File: src/rtl/pipeline_ctrl_pkg.sv
// Shared types and control-bundle constants for the pipeline hazard sequencer.
package pipeline_ctrl_pkg;

  localparam int unsigned REG_ADDR_W = 5;

  typedef enum logic [1:0] {
    RUN      = 2'd0,
    MEM_WAIT = 2'd1,
    ERR      = 2'd2
  } ctrl_state_e;

  typedef struct packed {
    logic pc_we;
    logic if_id_we;
    logic if_id_flush;
    logic id_ex_we;
    logic id_ex_flush;
    logic ex_mem_we;
    logic mem_wb_flush;
  } pipe_ctrl_t;

  localparam pipe_ctrl_t CTRL_RUN = '{
    pc_we: 1'b1, if_id_we: 1'b1, if_id_flush: 1'b0, id_ex_we: 1'b1,
    id_ex_flush: 1'b0, ex_mem_we: 1'b1, mem_wb_flush: 1'b0
  };

  // Whole pipeline held; MEM/WB gets a bubble so a stalled access never retires twice.
  localparam pipe_ctrl_t CTRL_FREEZE = '{
    pc_we: 1'b0, if_id_we: 1'b0, if_id_flush: 1'b0, id_ex_we: 1'b0,
    id_ex_flush: 1'b0, ex_mem_we: 1'b0, mem_wb_flush: 1'b1
  };

  localparam pipe_ctrl_t CTRL_BRANCH = '{
    pc_we: 1'b1, if_id_we: 1'b1, if_id_flush: 1'b1, id_ex_we: 1'b1,
    id_ex_flush: 1'b1, ex_mem_we: 1'b1, mem_wb_flush: 1'b0
  };

  localparam pipe_ctrl_t CTRL_LOAD_USE = '{
    pc_we: 1'b0, if_id_we: 1'b0, if_id_flush: 1'b0, id_ex_we: 1'b1,
    id_ex_flush: 1'b1, ex_mem_we: 1'b1, mem_wb_flush: 1'b0
  };

  localparam pipe_ctrl_t CTRL_RESET = '{
    pc_we: 1'b0, if_id_we: 1'b0, if_id_flush: 1'b1, id_ex_we: 1'b0,
    id_ex_flush: 1'b1, ex_mem_we: 1'b0, mem_wb_flush: 1'b1
  };

endpackage

File: src/rtl/load_use_detect.sv
// Combinational load-use hazard compare between the load in EX and the sources read in ID.
module load_use_detect
  import pipeline_ctrl_pkg::*;
(
  input  logic [REG_ADDR_W-1:0] i_rs1_addr_id,
  input  logic [REG_ADDR_W-1:0] i_rs2_addr_id,
  input  logic                  i_rs1_used_id,
  input  logic                  i_rs2_used_id,
  input  logic [REG_ADDR_W-1:0] i_rd_addr_ex,
  input  logic                  i_mem_read_ex,
  output logic                  o_lu_stall
);

  logic w_rs1_hit;
  logic w_rs2_hit;

  assign w_rs1_hit  = i_rs1_used_id && (i_rd_addr_ex == i_rs1_addr_id);
  assign w_rs2_hit  = i_rs2_used_id && (i_rd_addr_ex == i_rs2_addr_id);
  // x0 is hardwired, so a load targeting it never creates a dependency.
  assign o_lu_stall = i_mem_read_ex && (i_rd_addr_ex != '0) && (w_rs1_hit || w_rs2_hit);

endmodule

File: src/rtl/pipeline_hazard_ctrl.sv
// Stall/flush sequencer for the 5-stage pipeline: load-use bubble, branch flush, memory freeze.
// Optional performance counters are built only when PIPE_PERF_CNT_EN is defined.
module pipeline_hazard_ctrl
  import pipeline_ctrl_pkg::*;
#(
  parameter int unsigned MEM_TIMEOUT = 16,
  parameter int unsigned CNT_W       = 32
) (
  input  logic                  clk,
  input  logic                  rst_n,
  input  logic [REG_ADDR_W-1:0] i_rs1_addr_id,
  input  logic [REG_ADDR_W-1:0] i_rs2_addr_id,
  input  logic                  i_rs1_used_id,
  input  logic                  i_rs2_used_id,
  input  logic [REG_ADDR_W-1:0] i_rd_addr_ex,
  input  logic                  i_mem_read_ex,
  input  logic                  i_branch_taken_ex,
  input  logic                  i_dmem_req_mem,
  input  logic                  i_dmem_ready_mem,
  output logic                  o_pc_write_en,
  output logic                  o_if_id_write_en,
  output logic                  o_if_id_flush,
  output logic                  o_id_ex_write_en,
  output logic                  o_id_ex_flush,
  output logic                  o_ex_mem_write_en,
  output logic                  o_mem_wb_flush,
  output logic                  o_mem_timeout_err,
  output logic [1:0]            o_ctrl_state,
  output logic [CNT_W-1:0]      o_stall_cycles,
  output logic [CNT_W-1:0]      o_flush_count
);

  localparam int unsigned WAIT_W = (MEM_TIMEOUT > 1) ? $clog2(MEM_TIMEOUT) : 1;
  localparam bit WDOG_EN = (MEM_TIMEOUT != 0);
  localparam logic [WAIT_W-1:0] WAIT_LAST =
    WAIT_W'((MEM_TIMEOUT == 0) ? 0 : MEM_TIMEOUT - 1);

  ctrl_state_e       r_state;
  ctrl_state_e       w_state_next;
  logic [WAIT_W-1:0] r_wait_cnt;
  logic [WAIT_W-1:0] w_wait_cnt_next;
  logic              w_mem_stall;
  logic              w_frozen;
  logic              w_lu_stall;
  pipe_ctrl_t        w_ctrl;

  load_use_detect u_load_use_detect (
    .i_rs1_addr_id (i_rs1_addr_id),
    .i_rs2_addr_id (i_rs2_addr_id),
    .i_rs1_used_id (i_rs1_used_id),
    .i_rs2_used_id (i_rs2_used_id),
    .i_rd_addr_ex  (i_rd_addr_ex),
    .i_mem_read_ex (i_mem_read_ex),
    .o_lu_stall    (w_lu_stall)
  );

  always_ff @(posedge clk or negedge rst_n) begin
    if (!rst_n) begin
      r_state    <= RUN;
      r_wait_cnt <= '0;
    end else begin
      r_state    <= w_state_next;
      r_wait_cnt <= w_wait_cnt_next;
    end
  end

  always_comb begin
    w_state_next    = r_state;
    w_wait_cnt_next = r_wait_cnt;
    w_mem_stall     = 1'b0;
    unique case (r_state)
      RUN: begin
        if (i_dmem_req_mem && !i_dmem_ready_mem) w_mem_stall = 1'b1;
      end
      MEM_WAIT: begin
        if (!i_dmem_ready_mem) begin
          w_mem_stall = 1'b1;
        end else begin
          w_state_next    = RUN;
          w_wait_cnt_next = '0;
        end
      end
      ERR: begin
        w_state_next = ERR;
      end
      default: begin
        w_state_next    = RUN;
        w_wait_cnt_next = '0;
      end
    endcase
    if (w_mem_stall) begin
      w_state_next = MEM_WAIT;
      if (r_wait_cnt != '1) w_wait_cnt_next = r_wait_cnt + 1'b1;
      if (WDOG_EN && (r_wait_cnt == WAIT_LAST)) w_state_next = ERR;
    end
  end

  assign w_frozen = w_mem_stall || (r_state == ERR);

  // A frozen branch stays in EX and is acted on in the release cycle.
  always_comb begin
    w_ctrl = CTRL_RUN;
    if (!rst_n) begin
      w_ctrl = CTRL_RESET;
    end else if (w_frozen) begin
      w_ctrl = CTRL_FREEZE;
    end else if (i_branch_taken_ex) begin
      w_ctrl = CTRL_BRANCH;
    end else if (w_lu_stall) begin
      w_ctrl = CTRL_LOAD_USE;
    end
  end

  assign o_pc_write_en     = w_ctrl.pc_we;
  assign o_if_id_write_en  = w_ctrl.if_id_we;
  assign o_if_id_flush     = w_ctrl.if_id_flush;
  assign o_id_ex_write_en  = w_ctrl.id_ex_we;
  assign o_id_ex_flush     = w_ctrl.id_ex_flush;
  assign o_ex_mem_write_en = w_ctrl.ex_mem_we;
  assign o_mem_wb_flush    = w_ctrl.mem_wb_flush;
  assign o_mem_timeout_err = rst_n && (r_state == ERR);
  assign o_ctrl_state      = r_state;

`ifdef PIPE_PERF_CNT_EN
  logic [CNT_W-1:0] r_stall_cnt;
  logic [CNT_W-1:0] r_flush_cnt;

  always_ff @(posedge clk or negedge rst_n) begin
    if (!rst_n) begin
      r_stall_cnt <= '0;
      r_flush_cnt <= '0;
    end else begin
      if (!w_ctrl.pc_we && (r_stall_cnt != '1)) r_stall_cnt <= r_stall_cnt + 1'b1;
      if (!w_frozen && i_branch_taken_ex && (r_flush_cnt != '1)) begin
        r_flush_cnt <= r_flush_cnt + 1'b1;
      end
    end
  end

  assign o_stall_cycles = r_stall_cnt;
  assign o_flush_count  = r_flush_cnt;
`else
  assign o_stall_cycles = '0;
  assign o_flush_count  = '0;
`endif

endmodule

File: config.mk
export PLATFORM = asap7
export DESIGN_NAME = pipeline_hazard_ctrl
export DESIGN_NICKNAME = d
export VERILOG_FILES = /design/src/rtl/pipeline_ctrl_pkg.sv /design/src/rtl/load_use_detect.sv /design/src/rtl/pipeline_hazard_ctrl.sv
export SDC_FILE = /design/constraint.sdc
export NUM_CORES = 1
export LEC_CHECK = 0
export ABC_AREA = 1
export CORE_MARGIN = 1
export CORE_UTILIZATION = 40
export CORNER = BC
export CTS_CLUSTER_DIAMETER = 8
export DETAILED_ROUTE_END_ITERATION = 7
export DONT_BUFFER_PORTS = 1
export GPL_TIMING_DRIVEN = 0
export HOLD_SLACK_MARGIN = 6.0
export PLACE_DENSITY = 0.65
export SLEW_MARGIN = 20
export SYNTH_ARGS = -nofsm -noshare
export SYNTH_HDL_FRONTEND = slang
export SYNTH_HIERARCHICAL = 1
export SYNTH_MINIMUM_KEEP_SIZE = 0
export SYNTH_SLANG_ARGS = --single-unit
File: constraint.sdc
# times in ps, capacitances in fF
create_clock -name clk -period 300 [get_ports clk]
set_clock_uncertainty 10 [all_clocks]
set_input_delay 15 -clock clk [delete_from_list [all_inputs] [get_ports clk]]
set_output_delay 15 -clock clk [all_outputs]
set_load 1 [all_outputs]
== Word-level counts from Yosys, hierarchy flattened ==
Index checks and enable logic that the tools add are counted.
Word-level totals
  bits of input ports: 23
  bits in registers: 6
  output and inout bits: 74
Operators by class
  multiplexer cells: 15
  add/subtract/negate cells: 1
  reduce and logical (&&, ||, !) cells: 13
  equal/unequal tests: 8
Operators by type and width (number)
  $mux 7: 4
  $mux 4: 3
  $eq 5x5->1: 2
  $pmux 4 s2: 1
  $logic_and 1x1->1: 6
  $mux 2: 3
  $pmux 2 s3: 1
  $reduce_bool 5->1: 1
  $add 4x1->4 const B: 1
  $eq 4x4->1 const B: 1
  $ne 4x4->1 const B: 1
  $ne 3x3->1 const B: 1
  $eq 2x1->1 const B: 1
  $eq 2x2->1 const B: 1
  $logic_not 2->1: 1
  $logic_or 1x1->1: 2
  $mux 1: 2
  $ne 2x2->1 const B: 1
  $pmux 1 s2: 1
  $reduce_and 2->1: 1
  $reduce_or 2->1: 1
  $logic_not 1->1: 1

== Logic depth before layout (Yosys ltp) ==
Gate-level depths: netlist of the first run.
  depth after elaboration: 8
  gate-level depth with buffers: 8

== Modules after synthesis ==
Netlist of the first run, hierarchy kept.
Modules (own cells, without submodules)
  pipeline_hazard_ctrl: cells an instance 114, sequential area each 2.274 um^2, area each 11.022 um^2, times used 1
  load_use_detect: cells an instance 23, sequential area each 0.000 um^2, area each 2.989 um^2, times used 1

== Least setup slack after synthesis of the first run ==
Ideal clock, no wire load.
  path kind: register -> output
  start: register r_state[0] (netlist: o_ctrl_state[0])
  end: output o_pc_write_en
  cell stages (with the launch flop): 6
  buffers on the path: 1
  arrival: 136.3 ps
  path slack: 138.7 ps
  path through: DFFASRHQNx1 NAND2x1 AOI21x1 NAND2x2 NOR2x2 BUFx2
On the way
  word-level cells in the longest chain between the ends: 5
  elaborated cells on any way between the ends: 7
  those cells by class: eq/ne (2); mux (3); reduce/logical (2)
RTL lines
  from (decl): RTL line pipeline_hazard_ctrl.sv:38  | ctrl_state_e r_state;
  from (signal assigned): RTL line pipeline_hazard_ctrl.sv:62  | r_state <= w_state_next;
  $eq 2x1->1 or $logic_not 2->1 (tied branches): RTL line pipeline_hazard_ctrl.sv:71  | unique case (r_state)
  $pmux 1 s2: RTL line pipeline_hazard_ctrl.sv:71
  $logic_or 1x1->1 (*): RTL line pipeline_hazard_ctrl.sv:98  | assign w_frozen = w_mem_stall || (r_state == ERR);
  $mux 7 (*): RTL line pipeline_hazard_ctrl.sv:105  | end else if (w_frozen) begin
  $mux 7 (*): RTL line pipeline_hazard_ctrl.sv:103  | if (!rst_n) begin
  to (decl): RTL line pipeline_hazard_ctrl.sv:20  | output logic o_pc_write_en,
Mark *: on every way between the ends. The rest lies on a longest branch, timed or not.

== Worst setup path after layout of the first run ==
Same ends and word-level chain as after synthesis.

==> results of run 1 <==
worst reg2reg max path, stage delays in order, from the launching register on:
cell and delay, ps:
DFFASRHQNx1 51, NAND2x1 24, NAND2x2 14, INVx3 12, NAND2x1 9, AOI21x1 9
registers in the layout, indices dropped and copies added, names as in the netlist:
register and flops:
r_wait_cnt 4, o_ctrl_state 2
worst paths after layout:
| path | to | slack, ps | cells past startpoint |
|---|---|---|---|
| min reg2reg | r_wait_cnt[3] | 31 | 1 |
| min in group clk | r_wait_cnt[3] | 12 | 5 |
| max | o_pc_write_en | 104 | 5 |
| max reg2reg | r_wait_cnt[3] | 158 | 5 |
| min | r_wait_cnt[3] | 8 | 4 |
| max in group asynchronous | r_wait_cnt[0] | 259 | 4 |
routing by layer:
metal | routed length (um) | global-route usage | vias up
M1 | - | - | 422
M5 | 45 | 0.04786 | 0
M3 | 106 | 0.09091 | 103
M4 | 43 | 0.04408 | 61
M2 | 66 | 0.07125 | 404
M6 | 0 | 0 | 0
M7 | 0 | 0 | -
logic make-up (layout without fill, tap and decap cells):
kind of cell           after synthesis  in the layout  share of synthesized area
AND/OR/NAND/NOR                     29             29                     0.2144
other                                2             70                   0.006243
AO/OA/AOI/OAI                       10             10                    0.08325
buffers and inverters               78             88                     0.3892
XOR/XNOR                            12             12                     0.1446
flip-flops                           6              6                     0.1623
per-stage QoR:
step,util,area (um^2),std cells
5_1_grt,0.5675,18.94,257
3_3_place_gp,0.5457,18.21,247
3_5_place_dp,0.5457,18.21,247
4_1_cts,0.5675,18.94,257
6_report,0.5675,18.94,257
2_1_floorplan,-,16.99,205
power by group:
part / switching (W) / leakage [nW] / internal [W]
Combinational: 0.0000620 / 9.82 / 0.0000537
Clock: 0.0000105 / 0.130 / 0.0000133
Sequential: 0.0000144 / 0.648 / 0.0000396
Yosys cell counts:
cell	instances	area, um^2
NAND2x2	2	0.2916
INVx4	1	0.08748
NAND3x1	2	0.3208
NOR2x1	11	0.9623
INVx3	2	0.1458
XOR2x2	5	0.8019
NOR2x2	3	0.4374
BUFx2	66	4.811
XOR2x1	7	1.225
AND2x2	2	0.1750
AND3x1	1	0.08748
TIEHIx1	1	0.04374
OR4x2	1	0.1166
AOI21x1	4	0.4666
NAND2x1	7	0.6124
TIELOx1	1	0.04374
INVx2	1	0.05832
DFFASRHQNx1	6	2.274
OAI21x1	6	0.6998
INVx1	8	0.3499
cell type report:
cell class	instances	area (um^2)
timing repair buffer	7	0.5103
inverter	12	0.6415
clock buffer	3	0.2187
fill	185	14.43
tap	42	1.225
tie	70	3.062
sequential	6	2.274
buffer	66	4.811
multi-input combinational	51	6.197
==> metrics, run 1 <==
outcome complete, no violations; Warnings, synthesis 33; WS Path Type flop to output pin; RD Place Congestion 0.5385; Core Area 33.37 um^2; Crit path max-delay family simple AND/OR/NAND/NOR gates; crit-path cells NAND2x1 > AOI21x1 > NAND2x2 > NOR2x2 > BUFx2; DRT antenna net count 0; CTS Root Cell BUFx2; most common cell after layout, fill and taps aside BUFx2; post-synthesis cell count 137; Clock transition at path regs a little over 9 ps; total power a little under 0.0002 W; DP HPWL 254.8 um; Die Wd 7.918 um; Worst slew margin 0.8741; Initial DRC Count 10; largest net degree at the start of global routing 7; Hold Vio Cnt, Final 0; via count 990; final worst slack 103.6 ps; number of synthesized register bits 6; clk buf depth 2; total CTS buffers 3; die extent in y between 7 and 8 um; CP Launch Type flop; Final setup viols 0; Least-Margin Pin Slew 40.28 ps; Layout Area Growth over Synthesis 35.18%; commonest cells after routing, fill and taps aside BUFx2, TIELOx1, NOR2x1; min Tclk post-route 196.4 ps; number of global-route vias before repair about 1000; critical path endpoint category output pin; GRT Total Usage 0.05031; post_cts resized 0; CTS tree done; worst vdd ir 4973 uV; crit share post-route 0.6545; die footprint 62.69 um^2; setup tns final 0 ps; layout cell share with drive strength beyond 1 0.4326; Worst path max stage delay approximately 50 ps; CP required 275 ps; drt pass-1 iters 2; Critical Path Source o_ctrl_state[0]; max-slew violations 0; worst-path fanout max 4; Vias/cell 3.852; Overflow after GRT 0; PwrDens 10220 nW/um^2; post-synthesis sequential area ratio 0.1623; critical path arrival 171 ps; postcts setup bufs 0; dpl ws 130.6 ps; WL final ~260 um; RSZ-0062 raised after global routing no; Clock Latency Late Sink 26 ps; Initial Util 0.4198; DR WL/cell slightly above 1 um; hold_ws 8.315 ps; first-pass GRT wire length around 390 um; maximum clock rate between 5000 and 6000 MHz; DR DRC count 0; IO Count 97; Rows 21; Antenna Cells 0; max cap viols 0; Port Buffer Count 0; Nets 240; Leak roughly 11 nW; Max stage delay cell, worst path DFFASRHQNx1; library cells used by synthesis 20; Critical R2R Launch o_ctrl_state[0]; CTS Hold Bufs 7; htree depth 1; Mapped Area 14.01 um^2; Hold Crit Class primary input to asynchronous set/reset pin; mean area per synthesized cell 0.1023 um^2; WP buf/inv 1; clock sinks 6
(Power assumes the default switching activity.)
==> run 2, diff against run 1 <==
clock period = 200 ps   (was 300 ps; I/O delays follow)
==> run 2 against run 1 <==
Against the previous run: combinational power grew 50%; cell count grew 0.39%; non-clock buffer count grew 1; final area rose by 0.38%; count of clock-buffer cells in the layout is the same; sequential power increased by 50%.
==> metrics, run 2 (synthesis gave the netlist of run 1 again) <==
outcome complete, no violations; DP HPWL ~250 um; WL final 261 um; clock sinks 6; Antenna Cells 0; total CTS buffers 3; clk buf depth 2; depth of the worst hold-timing path 5; max-slew violations 0; die extent in y 7.918 um; CP required 180 ps; total power between 0.0002 and 0.0003 W; postcts setup bufs 0; Largest register FFs 4; min Tclk post-route 191.4 ps; Least-Margin Pin Slew 40.28 ps; Worst slew margin 0.8741; DR DRC count 0; critical path endpoint category output pin; Nets 241; Overflow after GRT 0; layout cell share with drive strength beyond 1 0.4352; Port Buffer Count 0; Layout Area Growth over Synthesis 35.70%; RD Place Congestion 0.5385; Placed Area 18.21 um^2; PwrDens 15280 nW/um^2; maximum clock rate 5226 MHz; die footprint 62.69 um^2; Initial DRC Count 10; Clock Latency Late Sink 26 ps; number of global-route vias before repair 990; drt pass-1 iters 2; worst vdd ir 7461 uV; commonest cells after routing, fill and taps aside BUFx2, TIELOx1, NOR2x1; Final setup viols 0; critical path arrival between 150 and 200 ps; Hold Vio Cnt, Final 0; Vias/cell around 3.9; crit share post-route 0.9568; Top reg by flops r_wait_cnt; CTS Root Cell BUFx2; Core Area 33.37 um^2; via count 995; Design Area, Final about 19 um^2; CTS tree done; Leak roughly 11 nW; Rows 21; Clock transition at path regs 9 ps; WS Path Type flop to output pin; IO Count 97; max cap viols 0; dpl ws 35.61 ps; final worst slack 8.644 ps; first-pass GRT wire length 393 um; post_cts resized 0; DRT antenna net count 0; Die Wd a little under 8 um; Initial Util 0.4198; most common cell after layout, fill and taps aside BUFx2; CP Launch Type flop; RSZ-0062 raised after global routing no; DR WL/cell 1.012 um; GRT Total Usage 0.05007; htree depth 1; fill cell count 185; reg2reg path depth 5; setup tns final 0 ps; Hold Crit Class primary input to flop; worst-path fanout max 4; largest net degree at the start of global routing 7
## run 2: cell types whose count changed in the layout (fill, tap and decap cells not counted), sizes merged
cell / change
BUF: +1
## run 2: worst paths after layout
check / start / endpoint / slack [ps]
worst max-delay path: o_ctrl_state[0] / o_pc_write_en / 9
worst min-delay path: i_dmem_ready_mem / r_wait_cnt[3] / 7
worst max register to register: o_ctrl_state[0] / r_wait_cnt[3] / 58
worst min register to register: r_wait_cnt[3] / r_wait_cnt[3] / 31
max in group asynchronous: rst_n / r_wait_cnt[0] / 153
min in group asynchronous: rst_n / r_wait_cnt[3] / 15
## run 2: layout make-up
type                            count  area (um^2)  share of cell area
Tie cell                           70        3.062              0.1610
Sequential cell                     6        2.274              0.1196
Timing Repair Buffer                8       0.5832             0.03067
Tap cell                           42        1.225             0.06442
Buffer                             66        4.811              0.2531
Multi-Input combinational cell     51        6.197              0.3259
Inverter                           12       0.6415             0.03374
Clock buffer                        3       0.2187             0.01150
## run 2: timing repair
| item | CTS | global route |
|---|---|---|
| endpoints found under the hold margin | 12 | 0 |
| hold buffers | 8 | 0 |
| endpoints found under the setup margin | 0 | 0 |
## run 2: critical path: stages, from the launching register on
cell and delay, ps:
DFFASRHQNx1 51, NAND2x1 24, AOI21x1 24, NAND2x2 20, NOR2x2 10, BUFx2 15
## run 2: routing by layer
| metal | vias up | part of all wire | routed length [um] | track usage |
|---|---|---|---|---|
| M7 | - | 0 | 0 | 0 |
| M6 | 0 | 0 | 0 | 0 |
| M5 | 0 | 0.17 | 45 | 0.04786 |
| M2 | 407 | 0.25 | 65 | 0.07063 |
| M1 | 424 | - | - | - |
| M3 | 103 | 0.41 | 106 | 0.08985 |
| M4 | 61 | 0.17 | 44 | 0.04477 |
## run 2: stage by stage
| stage | util | std cells | hold slack, ps |
|---|---|---|---|
| 6_report | 0.5697 | 258 | 7.304 |
| 5_1_grt | 0.5697 | 258 | 8.156 |
| 4_1_cts | 0.5697 | 258 | 7.194 |
| 3_5_place_dp | 0.5457 | 247 | -16.72 |
| 3_3_place_gp | 0.5457 | 247 | -16.72 |
| 2_1_floorplan | - | 205 | -16.90 |
## run 2: report_power, final
group / internal, W / switching [W]
sequential: 0.0000595 / 0.0000215
clock: 0.0000199 / 0.0000157
combinational: 0.0000809 / 0.0000930
total: 0.000160 / 0.000130
==> run 3, diff against run 2 <==
PLACE_DENSITY = 0.61   (was 0.65)
==> run 3 against run 2 <==
Against the previous run: final area unchanged; sequential power about the same; sequential share of layout area unchanged; register-to-register slack hardly changed; worst hold slack improved by 0.19 ps; total power barely moved; maximum frequency down 0.32%; clock power rose by 1%; largest cell class unchanged; routed wire length rose by 1.5%; via count decreased by 0.80%.
==> metrics, run 3 (synthesis gave the netlist of run 1 again) <==
CP required 180 ps; via count 987; total CTS buffers 3; min Tclk post-route 192.0 ps; Hold Crit Class primary input to flop; setup tns final 0 ps; Worst path max stage delay 51 ps; commonest cells after routing, fill and taps aside BUFx2, TIELOx1, NOR2x1; RSZ-0062 raised after global routing no; number of global-route vias before repair 987; GRT Total Usage 0.05190; largest net degree at the start of global routing 7; WS Path Type flop to output pin; critical path endpoint category output pin; critical path arrival between 150 and 200 ps; die extent in y 7.918 um; worst-path fanout max 4; outcome complete, no violations; Crit path max-delay family simple AND/OR/NAND/NOR gates; Die Wd 7.918 um; worst vdd ir 11010 uV; CP Launch Type flop; Layout Area Growth over Synthesis 35.70%; Largest register FFs 4; Least-Margin Pin Slew 40.34 ps; PwrDens 15300 nW/um^2; Core Area about 33 um^2; Top reg by flops r_wait_cnt; RD Place Congestion between 0.5 and 0.6; crit share post-route 0.9598; htree depth 1; CTS Root Cell BUFx2; Initial DRC Count 23; most common cell after layout, fill and taps aside BUFx2; DR WL/cell 1.027 um; DRT antenna net count 0; Final setup viols 0; WP buf/inv 1; Hold Vio Cnt, Final 0; Vias/cell 3.826; die footprint 62.69 um^2; Leak 10.64 nW; drt pass-1 iters 2; Antenna Cells 0; Clock Latency Late Sink ~26 ps; Clock transition at path regs ~8.8 ps; DP HPWL 256.7 um; maximum clock rate 5209 MHz; final core utilization 0.5697; layout cell share with drive strength beyond 1 0.4352; Nets 241; post_cts resized 0; Port Buffer Count 0; Overflow after GRT 0; clock sinks 6; crit-path cells NAND2x1 > AOI21x1 > NAND2x2 > NOR2x2 > BUFx2; DR DRC count 0; Rows 21; IO Count 97; first-pass GRT wire length 399 um; CTS tree done; max-slew violations 0; Initial Util 0.4198; Worst slew margin 0.8739; Max stage delay cell, worst path DFFASRHQNx1; max cap viols 0; WL final between 200 and 300 um; clk buf depth 2; fill cell count roughly 190
[run 3: cell counts in the layout (fill, tap and decap cells not counted)]
No cell type changed its count.
[run 3: area by class of cell]
type                    instances  area (um^2)  share of cell area
plain buffers                  66        4.811              0.2531
clock buffers                   3       0.2187             0.01150
inverters                      12       0.6415             0.03374
multi-input cells              51        6.197              0.3259
flip-flops and latches          6        2.274              0.1196
well taps                      42        1.225             0.06442
tie cells                      70        3.062              0.1610
repair buffers                  8       0.5832             0.03067
[run 3: path summary, 6_finish.rpt]
path,startpoint,endpoint,slack [ps],depth (start not counted)
max,o_ctrl_state[0],o_pc_write_en,8,5
min,i_dmem_ready_mem,o_ctrl_state[0],7,4
max reg2reg,o_ctrl_state[1],r_wait_cnt[0],57,5
min reg2reg,r_wait_cnt[2],r_wait_cnt[2],31,1
max in group asynchronous,rst_n,r_wait_cnt[0],152,5
min in group asynchronous,rst_n,r_wait_cnt[3],15,5
[run 3: stage by stage]
stage,instance area [um^2],cells,worst slack (ps),power (W),hold WS [ps]
floorplan,16.99,205,43.69,0.0002399,-16.90
global placement,18.21,247,36.71,0.0002478,-16.68
detailed placement,18.21,247,36.21,0.0002497,-16.69
CTS,19.01,258,6.226,0.0002922,6.652
global route,19.01,258,0.5352,0.0003045,7.774
finish,19.01,258,8.030,0.0002909,7.497
[run 3: timing repair]
| item | CTS | global route |
|---|---|---|
| endpoints found under the hold margin | 12 | 0 |
| setup buffers | 0 | 0 |
| hold buffers | 8 | 0 |
| setup endpoints to repair | 0 | 0 |
[run 3: tightest hold or removal path, cell delays in order]
cell     delay (ps)
BUFx2            13
NOR2x2           10
NAND2x2          12
NOR2x2           10
[run 3: power by group]
part           leakage, nW  switching, W  internal (W)
registers            0.648     0.0000218     0.0000594
logic                 9.86     0.0000927     0.0000809
clock network        0.130     0.0000161     0.0000199
[run 3: routing by layer]
metal	global-route usage	wire length, um
M5	0.04857	44
M7	0	0
M2	0.06580	57
M3	0.08985	104
M6	0	0
M4	0.05992	60
